## src/rtl/operand_stream_buffer.sv

```systemverilog
// Square operand matrix store: row-wise bus writes with per-element strobes,
// streamed row-major or column-major over valid/ready. Optional OPBUF_CLEAR_EN adds clear_i.

// One output lane: element j of the current beat, masked to zero beyond n.
module operand_stream_lane #(
  parameter int DATA_WIDTH = 16,
  parameter int MAX_DIM    = 4,
  parameter int LANE       = 0,
  localparam int BUS_WIDTH = DATA_WIDTH * MAX_DIM,
  localparam int AW        = $clog2(MAX_DIM)
) (
  input  logic [BUS_WIDTH-1:0]  row_k_i,
  input  logic [BUS_WIDTH-1:0]  row_j_i,
  input  logic [AW-1:0]         k_i,
  input  logic [AW-1:0]         dim_i,
  input  logic                  transpose_i,
  output logic [DATA_WIDTH-1:0] elem_o
);
  localparam logic [AW-1:0] LIDX = AW'(LANE);

  logic [MAX_DIM-1:0][DATA_WIDTH-1:0] row_k, row_j;
  assign row_k = row_k_i;
  assign row_j = row_j_i;

  always_comb begin
    elem_o = '0;
    if (LIDX <= dim_i)
      elem_o = transpose_i ? row_j[k_i] : row_k[LIDX];
  end
endmodule

module operand_stream_buffer #(
  parameter int DATA_WIDTH = 16,
  parameter int BUS_WIDTH  = 64,
  localparam int MAX_DIM   = BUS_WIDTH / DATA_WIDTH,
  localparam int AW        = $clog2(MAX_DIM)
) (
  input  logic                 clk_i,
  input  logic                 rst_ni,
`ifdef OPBUF_CLEAR_EN
  input  logic                 clear_i,
`endif
  input  logic                 write_enable_i,
  input  logic [AW-1:0]        address_i,
  input  logic [MAX_DIM-1:0]   strobe_i,
  input  logic [BUS_WIDTH-1:0] data_i,
  output logic [BUS_WIDTH-1:0] rd_data_o,
  input  logic [AW-1:0]        dim_i,
  input  logic                 transpose_i,
  input  logic                 start_i,
  output logic                 valid_o,
  input  logic                 ready_i,
  output logic [BUS_WIDTH-1:0] data_o,
  output logic                 last_o,
  output logic                 busy_o,
  output logic                 done_o,
  output logic                 write_err_o
);
  typedef enum logic [1:0] {IDLE, SEND, DONE} state_e;

  state_e                                           state_q, state_d;
  logic [AW-1:0]                                    k_q, k_d;
  logic [AW-1:0]                                    dim_q, dim_d;
  logic                                             tr_q, tr_d;
  logic                                             werr_q, werr_d;
  logic [MAX_DIM-1:0][MAX_DIM-1:0][DATA_WIDTH-1:0]  mem_q, mem_d;
  logic [MAX_DIM-1:0][DATA_WIDTH-1:0]               wdata, beat;
  logic                                             busy, clr;

  assign busy  = (state_q != IDLE);
  assign wdata = data_i;

`ifdef OPBUF_CLEAR_EN
  assign clr = clear_i;
`else
  assign clr = 1'b0;
`endif

  // Storage next state: clear beats a same-cycle write; nothing changes while busy.
  always_comb begin
    mem_d = mem_q;
    if (!busy) begin
      if (clr) begin
        mem_d = '0;
      end else if (write_enable_i) begin
        for (int b = 0; b < MAX_DIM; b++)
          if (strobe_i[b]) mem_d[address_i][b] = wdata[b];
      end
    end
  end

  assign werr_d = busy & (write_enable_i | clr);

  always_comb begin
    state_d = state_q;
    k_d     = k_q;
    dim_d   = dim_q;
    tr_d    = tr_q;
    unique case (state_q)
      IDLE: if (start_i) begin
        dim_d   = dim_i;
        tr_d    = transpose_i;
        k_d     = '0;
        state_d = SEND;
      end
      SEND: if (ready_i) begin
        k_d = k_q + 1'b1;
        if (k_q == dim_q) state_d = DONE;
      end
      DONE:    state_d = IDLE;
      default: state_d = IDLE;
    endcase
  end

  always_ff @(posedge clk_i or negedge rst_ni) begin
    if (!rst_ni) begin
      state_q <= IDLE;
      k_q     <= '0;
      dim_q   <= '0;
      tr_q    <= 1'b0;
      werr_q  <= 1'b0;
      mem_q   <= '0;
    end else begin
      state_q <= state_d;
      k_q     <= k_d;
      dim_q   <= dim_d;
      tr_q    <= tr_d;
      werr_q  <= werr_d;
      mem_q   <= mem_d;
    end
  end

  // Beat assembly: lane j sees row k (row-major) and row j (its column source).
  for (genvar j = 0; j < MAX_DIM; j++) begin : g_lane
    operand_stream_lane #(
      .DATA_WIDTH(DATA_WIDTH),
      .MAX_DIM   (MAX_DIM),
      .LANE      (j)
    ) u_lane (
      .row_k_i    (mem_q[k_q]),
      .row_j_i    (mem_q[j]),
      .k_i        (k_q),
      .dim_i      (dim_q),
      .transpose_i(tr_q),
      .elem_o     (beat[j])
    );
  end

  assign valid_o     = (state_q == SEND);
  assign last_o      = valid_o && (k_q == dim_q);
  assign data_o      = valid_o ? beat : '0;
  assign busy_o      = busy;
  assign done_o      = (state_q == DONE);
  assign write_err_o = werr_q;
  assign rd_data_o   = (!write_enable_i && !busy) ? mem_q[address_i] : '0;
endmodule

```

## config.mk

```make
export PLATFORM = asap7
export DESIGN_NAME = operand_stream_buffer
export DESIGN_NICKNAME = d
export VERILOG_FILES = /design/src/rtl/operand_stream_buffer.sv
export SDC_FILE = /design/constraint.sdc
export NUM_CORES = 1
export LEC_CHECK = 0
export ABC_AREA = 0
export BUFFER_PORTS_ARGS = -buffer_cell BUFx4_ASAP7_75t_R
export CORE_UTILIZATION = 55
export CORNER = TC
export CTS_CLUSTER_DIAMETER = 30
export DETAILED_ROUTE_END_ITERATION = 8
export GPL_TIMING_DRIVEN = 0
export PLACE_DENSITY = 0.77
export SYNTH_ARGS = -nofsm -noshare
export SYNTH_HDL_FRONTEND = slang
export SYNTH_SLANG_ARGS = --single-unit
```

## constraint.sdc

```tcl
# times in ps, capacitances in fF
create_clock -name clk_i -period 750 [get_ports clk_i]
set_clock_uncertainty 15 [all_clocks]
set_input_delay 0 -clock clk_i [delete_from_list [all_inputs] [get_ports clk_i]]
set_output_delay 0 -clock clk_i [all_outputs]
set_load 2 [all_outputs]
```

==> run_results.csv, run 1 <==
group,metric,value,unit
timing,worst_pin_slew,250,ps
clocking,clk_pin_slew_worst_paths,17,ps
timing,drv_slew,0,
floorplan,dieHeight,23.9,um
synthesis,synthDistinctLibCells,27,
finish,nets,3051,
synthesis,netlist.area_leader.share,0.379,
synthesis,synth_cells,2048,
pwr,p_comb_frac,0.571,
timing,post-route-period-util,0.621,
detailed_routing,postRouteAntennaNets,0,
global_route,grt_busiest_layer,"M2",
synthesis,ys.flop_type,"DFFASRHQNx1",
hold_path,holdPathStages,6,
detailed_routing,vias,25800,
detailed_routing,wl_per_cell,3.25,um
finish,syn_to_final_growth,29.1,%
synthesis,ys_seq_area_frac,0.379,
floorplan,die_w,23.9,um
setup_path,cp-start-kind,"flip-flop",
synthesis,synth-xor-area-share,0.00121,
timing,holdWs,1.57,ps
synthesis,yosysMostFrequentCell,"NAND2x1",
place,numPortBuffers,209,
pwr,p_seq_frac,0.330,
floorplan,ios,211,
timing,hold_violations,0,
global_route,grt.total_usage,0.210,
synthesis,synth_comb_area_leader,"compound AO/OA/AOI/OAI gates",
pwr,intPower,1.93,mW
hold_path,hp-class,"primary input to flip-flop",
synthesis,synth_common_cells,"326 x NAND2x1, 304 x OA211x2, 264 x DFFASRHQNx1",
clocking,cts_sinks,264,
setup_path,crit_path_end_kind,"output pin",
setup_path,r2r-start,"k_q[0]$_DFFE_PN0P_",
synthesis,ys_ff_latch,264,
synthesis,netlist_area,264,um2
global_route,grt_pass1_wl,14200,um
timing,setup_tns,0,ps
hold_path,min_from,"data_i[0]",
global_route,m2_usage,0.449,
timing,fmax,2150,MHz
hold_path,min_to,"mem_q[0]$_DFFE_PN0P_",
pwr,switching_power,1.33,mW
pwr,vdd_drop_max,0.00506,V
pwr,switching_share,0.409,
setup_path,r2r-end,"state_q[0]$_DFFE_PN0P_",
clocking,cts_tree,"built",
floorplan,dieArea,572,um2
timing,slew_headroom,0.218,
pwr,powerDensity,9560,nW/um2
synthesis,yosysTopAreaCell,"DFFASRHQNx1",
synthesis,yosys_warnings,1,
detailed_routing,avgViaCountPerCell,8.21,
synthesis,async_flop_share,1.00,
setup_path,crit_type,"flip-flop to output pin",
place,dpl.hpwl,7630,um
timing,rsz0062_at_grt,"no",
clocking,ctsResizeCount,0,
timing,setup_violations,0,
finish,antennaDiodeCount,0,
floorplan,core_area,472,um2
global_route,grt_pass1_vias,22400,
synthesis,avgSynthCellArea,0.129,um2
detailed_routing,drt_iter0_markers,840,
global_route,use_m4,0.0892,
setup_path,critPathArrivalTime,451,ps
setup_path,worstPathMaxFanout,10,
global_route,grt-ovfl-total,0,
synthesis,synth.top_cells.by_area,"DFFASRHQNx1 38%, OA211x2 13%, NAND2x1 11%",
synthesis,synth_compound_area_frac,0.319,
synthesis,synthSimpleGateAreaFrac,0.222,
floorplan,num_rows,80,
global_route,use_m3,0.416,
finish,drive_above_1_share,0.513,
synthesis,synth_adder_area_share,0,
pwr,clkPwrFrac,0.098,
detailed_routing,drt-total-wl,10200,um
setup_path,rrSetupSlack,414,ps
floorplan,initial_utilization,0.560,
run,drv_cap,0,
setup_path,cp.required,735,ps
clocking,htreeDepth,1,
run_status,status,"finished, final reports clean",
clocking,clockRootBuffer,"BUFx8",
timing,timing.final.crit_period,466,ps
clocking,clkLatencyLatePin,89,ps
place,gp_congestion,0.740,
global_route,grt_max_degree,96,
pwr,p_leak,270,nW
detailed_routing,drc,0,
detailed_routing,firstDrtPassIters,4,
clocking,clk_path_buf_depth,3,
clocking,cts-buffers-inserted,16,
setup_path,reg2reg_depth,7,
cells by family after synthesis:
family	after synthesis
AO/OA/AOI/OAI	796
AND/OR/NAND/NOR	664
buffers and inverters	321
flip-flops	264
XOR/XNOR	2
other	1
repair_timing:
item                                   CTS  global route
hold buffers                           422            10
endpoints found under the hold margin  483            12
setup buffers                            0             0
flip-flops by register name (all words and copies together) (netlist names):
register     cells
mem_q          256
dim_q            2
k_q              2
state_q          2
tr_q             1
write_err_o      1
per-stage QoR:
stage	setup slack (ps)	area [um2]	utilization	instances	total power, mW
global placement	393	302	0.639	2680	2.76
detailed placement	392	303	0.642	2683	2.78
floorplan	464	276	-	2311	2.30
CTS	297	341	0.721	3133	3.19
global route	283	341	0.722	3143	3.31
finish	284	341	0.722	3143	3.26
worst max-delay path, stage by stage, from the launching register on:
cell	delay, ps
DFFASRHQNx1	88
BUFx2	46
BUFx2	47
BUFx2	54
NOR2x1	27
AO21x1	26
OA211x2	35
BUFx4	30
per-layer routing:
layer	vias up	routed length, um
M1	8618	-
M2	13600	2730
M3	3027	4780
M4	500	1970
M5	38	687
M6	2	49
M7	-	2
cells in the final DEF, fill, tap and decap left out, types with 2 or more instances in the layout:
cell type	n
NAND2x1	326
BUFx3	22
OA21x2	226
OAI21x1	50
NOR2x1	164
BUFx8	5
BUFx2	578
BUFx16f	14
INVx1	137
AO221x1	16
INVx3	4
OR4x2	7
BUFx10	2
AND2x2	38
DFFASRHQNx1	264
XNOR2x2	2
AO21x1	198
AND3x1	10
BUFx24	3
AND4x1	20
OA211x2	304
BUFx4	209
OR4x1	2
OR2x2	96
TIEHIx1	264
BUFx6f	15
power by group through the flow:
stage | logic (mW) | clock network (mW) | registers (mW)
finish | 1.86 | 0.320 | 1.08
global route | 1.91 | 0.329 | 1.08
CTS | 1.82 | 0.317 | 1.06
detailed placement | 1.71 | 0 | 1.07
global placement | 1.69 | 0 | 1.07
floorplan | 1.33 | 0 | 0.965
layout make-up:
cell class | instances | area, um2
repair buffers | 644 | 54.2
clock inverters | 5 | 0.685
multi-input cells | 1462 | 143
clock buffers | 23 | 5.82
fillers | 2400 | 131
flip-flops and latches | 264 | 100
tie cells | 264 | 11.5
well taps | 160 | 4.67
inverters | 139 | 6.12
plain buffers | 182 | 14.9
how the worst max path moves through the flow:
stage                      startpoint                endpoint  slack (ps)  cells past startpoint
2_1_floorplan  state_q[1]$_DFFE_PN0P_  mem_q[100]$_DFFE_PN0P_         464                      8
3_3_place_gp       k_q[0]$_DFFE_PN0P_              data_o[55]         393                      7
3_5_place_dp       k_q[0]$_DFFE_PN0P_              data_o[55]         392                      7
4_1_cts            k_q[0]$_DFFE_PN0P_              data_o[55]         297                      7
5_1_grt            k_q[0]$_DFFE_PN0P_              data_o[60]         283                      7
6_report           k_q[0]$_DFFE_PN0P_              data_o[55]         284                      7
Power figures use the tool's default switching activity.
==> run 2, diff against run 1 <==
--- a/config.mk
+++ b/config.mk
@@ -5,14 +5,14 @@
 export SDC_FILE = /design/constraint.sdc
 export NUM_CORES = 1
 export LEC_CHECK = 0
-export ABC_AREA = 0
+export ABC_AREA = 1
 export BUFFER_PORTS_ARGS = -buffer_cell BUFx4_ASAP7_75t_R
 export CORE_UTILIZATION = 55
 export CORNER = TC
 export CTS_CLUSTER_DIAMETER = 30
 export DETAILED_ROUTE_END_ITERATION = 8
 export GPL_TIMING_DRIVEN = 0
-export PLACE_DENSITY = 0.77
+export PLACE_DENSITY = 0.76
 export SYNTH_ARGS = -nofsm -noshare
 export SYNTH_HDL_FRONTEND = slang
 export SYNTH_SLANG_ARGS = --single-unit
==> constraint.sdc (replaced) <==
# times in ps, capacitances in fF
create_clock -name clk_i -period 457 [get_ports clk_i]
set_clock_uncertainty 15 [all_clocks]
set_input_delay 0 -clock clk_i [delete_from_list [all_inputs] [get_ports clk_i]]
set_output_delay 0 -clock clk_i [all_outputs]
set_load 2 [all_outputs]
==> run 2 against run 1 <==
The flow now finishes with violations (negative hold slack). Register-to-register slack got worse by 300 ps. Combinational power rose by 120%. Sequential share of layout area shrank 4.7 points. Utilization fell by 4.0 points. Area after synthesis increased by 25%. Highest routed layer unchanged. Final area increased by 19%. Non-clock buffer count increased by 68. Sequential power rose by 25%. Critical path depth is 1 lower. Critical endpoint is now rd_data_o[7]. Die area up 23%. Cell count grew 15%.
==> run_results.csv, run 2 <==
group,metric,value,unit
floorplan,core_area,596,um2
finish,largest_reg_flops,256,
setup_path,rrSetupSlack,116,ps
floorplan,die_w,26.6,um
global_route,grt_pass1_vias,25400,
clocking,clk_pin_slew_worst_paths,17,ps
synthesis,avgSynthCellArea,0.131,um2
global_route,grt_pass1_wl,16700,um
timing,hold_violations,1,
setup_path,cp.required,442,ps
detailed_routing,drt-total-wl,11900,um
clocking,clockRootBuffer,"BUFx8",
run,drv_cap,0,
finish,drive_above_1_share,0.283,
clocking,cts_sinks,264,
clocking,cts-buffers-inserted,17,
finish,mostFrequentLayoutCell,"BUFx2",
clocking,clkLatencyLatePin,90,ps
synthesis,synth.top_cells.by_area,"DFFASRHQNx1 30%, NAND3x1 13%, AOI21x1 12%",
global_route,grt_busiest_layer,"M2",
timing,worst_pin_slew,232,ps
detailed_routing,drc,0,
clocking,clk_path_buf_depth,3,
timing,timing.final.crit_period,429,ps
clocking,holdBufCountCts,463,
synthesis,synth_cells,2523,
pwr,vdd_drop_max,0.00537,V
global_route,grt.total_usage,0.199,
place,gp_congestion,0.704,
synthesis,ys_ff_latch,264,
hold_path,min_to,"mem_q[99]$_DFFE_PN0P_",
synthesis,async_flop_share,1.00,
clocking,htreeDepth,1,
synthesis,yosysMostFrequentCell,"NAND2x1",
pwr,total_power,5.92,mW
setup_path,cp-start-kind,"flip-flop",
hold_path,min_from,"data_i[35]",
pwr,clkPwrFrac,0.092,
pwr,switching_power,3.13,mW
detailed_routing,firstDrtPassIters,6,
setup_path,crit_type,"flip-flop to output pin",
synthesis,netlist.area_leader.share,0.302,
global_route,grt_max_degree,86,
finish,largest_register,"mem_q",
timing,fmax,2330,MHz
setup_path,worstPathMaxFanout,10,
run_status,status,"finished with violations",
timing,slew_headroom,0.274,
synthesis,yosysTopAreaCell,"DFFASRHQNx1",
pwr,p_seq_frac,0.227,
place,numPortBuffers,160,
synthesis,ys_seq_area_frac,0.302,
finish,final_cell_mix,"625 x BUFx2, 446 x NAND2x1, 339 x AOI21x1",
timing,setup_tns,0,ps
run_status,failed_checks,"negative hold slack",
detailed_routing,postRouteAntennaNets,0,
pwr,powerDensity,14600,nW/um2
setup_path,reg2reg_depth,7,
synthesis,netlist_area,332,um2
timing,rsz0062_at_grt,"no",
clocking,cts_tree,"built",
place,dpl.hpwl,9080,um
finish,syn_to_final_growth,22.6,%
timing,setup_violations,0,
floorplan,ios,211,
setup_path,r2r-end,"mem_q[16]$_DFFE_PN0P_",
synthesis,yosys_warnings,1,
detailed_routing,drt_iter0_markers,678,
pwr,p_leak,288,nW
synthesis,ys.flop_type,"DFFASRHQNx1",
floorplan,dieHeight,26.6,um
floorplan,initial_utilization,0.557,
setup_path,crit_path_end_kind,"output pin",
global_route,grt-ovfl-total,0,
global_route,use_m4,0.0823,
synthesis,synthDistinctLibCells,27,
timing,drv_slew,0,
timing,post-route-period-util,0.939,
pwr,intPower,2.79,mW
finish,antennaDiodeCount,0,
global_route,m2_usage,0.442,
hold_path,hp-class,"primary input to flip-flop",
detailed_routing,vias,29500,
floorplan,num_rows,90,
floorplan,dieArea,705,um2
timing,holdWs,-0.276,ps
detailed_routing,wl_per_cell,3.29,um
finish,nets,3509,
setup_path,critPathArrivalTime,414,ps
detailed_routing,avgViaCountPerCell,8.14,
clocking,cts_setup_buffers,0,
hold_path,holdPathStages,7,
global_route,use_m3,0.397,
synthesis,synth_common_cells,"446 x NAND2x1, 339 x AOI21x1, 306 x OAI21x1",
setup_path,r2r-start,"state_q[0]$_DFFE_PN0P_",
pwr,switching_share,0.529,
pwr,p_comb_frac,0.680,
[run 2: how the worst max path moves through the flow]
| stage | cells after the start | start | to | slack, ps |
|---|---|---|---|---|
| after global placement | 6 | state_q[0]$_DFFE_PN0P_ | rd_data_o[44] | 130 |
| after global routing | 6 | state_q[0]$_DFFE_PN0P_ | rd_data_o[44] | 11 |
| final | 6 | state_q[0]$_DFFE_PN0P_ | rd_data_o[7] | 28 |
| after CTS | 6 | state_q[0]$_DFFE_PN0P_ | rd_data_o[44] | 33 |
| after floorplan | 6 | state_q[0]$_DFFE_PN0P_ | mem_q[160]$_DFFE_PN0P_ | 194 |
| after detailed placement | 6 | state_q[0]$_DFFE_PN0P_ | rd_data_o[44] | 129 |
[run 2: through the flow]
step                      area [um2]  worst slack, ps  utilization  cells
after floorplan                  343              194            -   2786
final                            407             28.0        0.682   3621
after detailed placement         366              129        0.614   3129
after global routing             407             10.9        0.682   3621
after global placement           365              130        0.612   3126
after CTS                        407             33.1        0.682   3621
[run 2: worst max-delay path: stages (launching register included)]
cell         delay [ps]
DFFASRHQNx1          84
INVx1                32
OR3x1                36
BUFx3                32
BUFx2                57
AOI21x1              36
BUFx4                36
[run 2: routing by layer]
metal,vias to the layer above,wire length (um)
M4,417,2210
M6,3,8
M5,9,581
M3,3203,5590
M7,-,11
M2,16000,3530
M1,9813,-
[run 2: cell type report]
cell class / instances / area, um2
Fill cell: 3126 / 189
Tap cell: 180 / 5.25
Sequential cell: 264 / 100
Tie cell: 264 / 11.5
Timing Repair Buffer: 626 / 51.6
Buffer: 268 / 22.8
Clock inverter: 7 / 0.875
Multi-Input combinational cell: 1701 / 196
Clock buffer: 22 / 5.77
Inverter: 289 / 12.8
[run 2: power groups by stage]
| stage | registers [mW] | logic, mW | clock network (mW) |
|---|---|---|---|
| final | 1.35 | 4.03 | 0.547 |
| after global routing | 1.36 | 4.11 | 0.560 |
| after CTS | 1.34 | 3.93 | 0.539 |
| after detailed placement | 1.36 | 3.76 | 0 |
| after global placement | 1.35 | 3.71 | 0 |
| after floorplan | 1.32 | 2.99 | 0 |
[run 2: cell families (layout without fill, tap and decap cells)]
kind of cell              after synthesis  in the layout  share of synthesized area
other                                   1            264                   0.000132
AOI/OAI and AO/OA                     825            825                      0.298
and+or+nand+nor                       874            874                      0.292
DFF                                   264            264                      0.302
xor gates and xnor gates                2              2                   0.000967
buffers and inverters                 557           1212                      0.107
==> run 3, diff against run 2 <==
--- a/config.mk
+++ b/config.mk
@@ -5,14 +5,14 @@
 export SDC_FILE = /design/constraint.sdc
 export NUM_CORES = 1
 export LEC_CHECK = 0
-export ABC_AREA = 1
 export BUFFER_PORTS_ARGS = -buffer_cell BUFx4_ASAP7_75t_R
+export CORE_ASPECT_RATIO = 1.75
 export CORE_UTILIZATION = 55
 export CORNER = TC
 export CTS_CLUSTER_DIAMETER = 30
 export DETAILED_ROUTE_END_ITERATION = 8
 export GPL_TIMING_DRIVEN = 0
-export PLACE_DENSITY = 0.76
+export PLACE_DENSITY = 0.77
 export SYNTH_ARGS = -nofsm -noshare
 export SYNTH_HDL_FRONTEND = slang
 export SYNTH_SLANG_ARGS = --single-unit
==> run 3 against run 2 <==
The run now ends clean. First-iteration DRC count rose by 21%. Largest power group unchanged. Worst hold slack improved by 0.67 ps. Die area fell by 18%. Sequential share of layout area rose by 4.8 points. Register-to-register slack got worse by 8 ps.
==> run_results.csv, run 3 (same netlist as run 1, synthesis figures left out) <==
group,metric,value,unit
global_route,grt-ovfl-total,0,
timing,slew_headroom,0.130,
clocking,clk_path_buf_depth,3,
clocking,clkLatencyLatePin,87,ps
hold_path,hp-class,"primary input to flip-flop",
floorplan,core_area,477,um2
place,pre_cts_ws,110,ps
timing,setup_tns,0,ps
run,drv_cap,0,
timing,fmax,2200,MHz
timing,worst_pin_slew,279,ps
detailed_routing,wl_m4,1610,um
floorplan,die_w,18.6,um
clocking,clockRootBuffer,"BUFx8",
finish,postLayoutCoreUtil,0.714,
place,numPortBuffers,209,
floorplan,num_rows,107,
setup_path,slowest_stage,"DFFASRHQNx1",
pwr,powerDensity,15600,nW/um2
clocking,cts_setup_buffers,0,
detailed_routing,wl_m3,5120,um
setup_path,crit_type,"flip-flop to output pin",
finish,drive_above_1_share,0.510,
global_route,grt_pass1_vias,22500,
setup_path,worstPathMaxFanout,10,
pwr,total_power,5.30,mW
clocking,cts_tree,"built",
pwr,switching_power,2.19,mW
pwr,switching_share,0.413,
global_route,grt_pass1_wl,14300,um
floorplan,ios,211,
finish,syn_to_final_growth,28.9,%
setup_path,crit_path_frequent_cell,"BUFx2",
timing,rsz0062_at_grt,"no",
detailed_routing,drt-total-wl,10300,um
detailed_routing,postRouteAntennaNets,0,
floorplan,dieArea,576,um2
pwr,p_seq_frac,0.339,
place,dpl.hpwl,7820,um
timing,drv_slew,0,
detailed_routing,vias,25300,
detailed_routing,wl_per_cell,3.25,um
detailed_routing,wl_m2,2510,um
clocking,cts_sinks,264,
setup_path,critPathArrivalTime,439,ps
timing,setup_violations,0,
timing,timing.final.crit_period,454,ps
clocking,htreeDepth,1,
timing,finalWorstSetupSlack,2.55,ps
timing,post-route-period-util,0.994,
finish,stdcell_area,341,um2
timing,hold_violations,0,
pwr,intPower,3.11,mW
setup_path,cp.required,442,ps
detailed_routing,drt_iter0_markers,822,
setup_path,cp_cell_sequence,"BUFx2, BUFx2, BUFx2, NOR2x1, AO21x1, OA211x2, BUFx4",
setup_path,critical-path-top-delay-family,"buffers and inverters",
clocking,holdBufCountCts,421,
setup_path,cp_slowest_stage_delay,84,ps
finish,mostFrequentLayoutCell,"BUFx2",
finish,largest_register,"mem_q",
clocking,clk_pin_slew_worst_paths,22,ps
pwr,p_comb_frac,0.573,
clocking,cts-buffers-inserted,14,
finish,nets,3039,
detailed_routing,drc,0,
setup_path,critical_path_buf_inv_count,4,
pwr,vdd_drop_max,0.00834,V
place,gp_congestion,0.729,
finish,antennaDiodeCount,0,
global_route,grt.total_usage,0.210,
detailed_routing,firstDrtPassIters,4,
setup_path,crit_path_end_kind,"output pin",
run_status,status,"finished, final reports clean",
setup_path,cp-start-kind,"flip-flop",
finish,largest_reg_flops,256,
floorplan,dieHeight,31.0,um
detailed_routing,avgViaCountPerCell,7.97,
place,place_area,304,um2
global_route,grt_max_degree,107,
finish,final_cell_mix,"566 x BUFx2, 326 x NAND2x1, 304 x OA211x2",
floorplan,initial_utilization,0.554,
pwr,clkPwrFrac,0.088,
pwr,p_leak,268,nW
run 3: changes by cell type in the layout (fill, tap and decap cells not counted), sizes merged, moves of 163 or more:
cell | previous run | this run
OA211 | 0 | 304
NAND3 | 270 | 0
AOI21 | 339 | 1
OAI21 | 306 | 50
OA21 | 16 | 226
AO21 | 35 | 198
run 3: per-stage QoR:
stage               hold slack [ps]  std cells
floorplan                     -36.2       2311
global placement               18.6       2734
detailed placement             3.38       2736
CTS                           0.239       3179
global route                  0.205       3181
finish                        0.397       3181
run 3: worst register-to-register path, stage by stage (launching register included):
cell	delay, ps
DFFASRHQNx1	62
BUFx6f	25
AND2x4	27
INVx3	13
BUFx12f	20
OR4x2	59
BUFx2	38
BUFx6f	29
NAND2x1	16
OA21x2	25
run 3: worst paths after layout:
check | startpoint | endpoint | slack (ps) | cells after the start
min reg2reg | mem_q[170]$_DFFE_PN0P_ | mem_q[170]$_DFFE_PN0P_ | 55 | 2
min in group asynchronous | rst_ni | mem_q[137]$_DFFE_PN0P_ | 11 | 8
max in group asynchronous | rst_ni | mem_q[22]$_DFFE_PN0P_ | 163 | 10
max | k_q[0]$_DFFE_PN0P_ | data_o[61] | 3 | 7
min | data_i[49] | mem_q[113]$_DFFE_PN0P_ | 0.4 | 6
max reg2reg | state_q[1]$_DFFE_PN0P_ | mem_q[103]$_DFFE_PN0P_ | 108 | 9
run 3: power groups by stage:
| stage | logic [mW] | registers [mW] | clock network [mW] |
|---|---|---|---|
| final | 3.04 | 1.80 | 0.468 |
| after detailed placement | 2.79 | 1.80 | 0 |
| after global placement | 2.75 | 1.80 | 0 |
| after CTS | 2.96 | 1.78 | 0.464 |
| after floorplan | 2.19 | 1.58 | 0 |
| after global routing | 3.11 | 1.80 | 0.482 |
run 3: cell type report:
cell class / count / area, um2
Multi-Input combinational cell: 1462 / 143
Clock inverter: 4 / 0.612
Buffer: 182 / 14.9
Inverter: 139 / 6.12
Clock buffer: 18 / 4.83
Timing Repair Buffer: 634 / 53.2
Sequential cell: 264 / 100
Tap cell: 214 / 6.24
Tie cell: 264 / 11.5
Fill cell: 2553 / 137
run 3: routing by layer:
metal,up-vias,share of wire,track usage
M3,2865,0.50,0.443
M6,4,0.00097,0
M4,510,0.16,0.0610
M1,8590,-,-
M7,-,0.0012,0.00202
M5,14,0.10,0.132
M2,13400,0.24,0.395
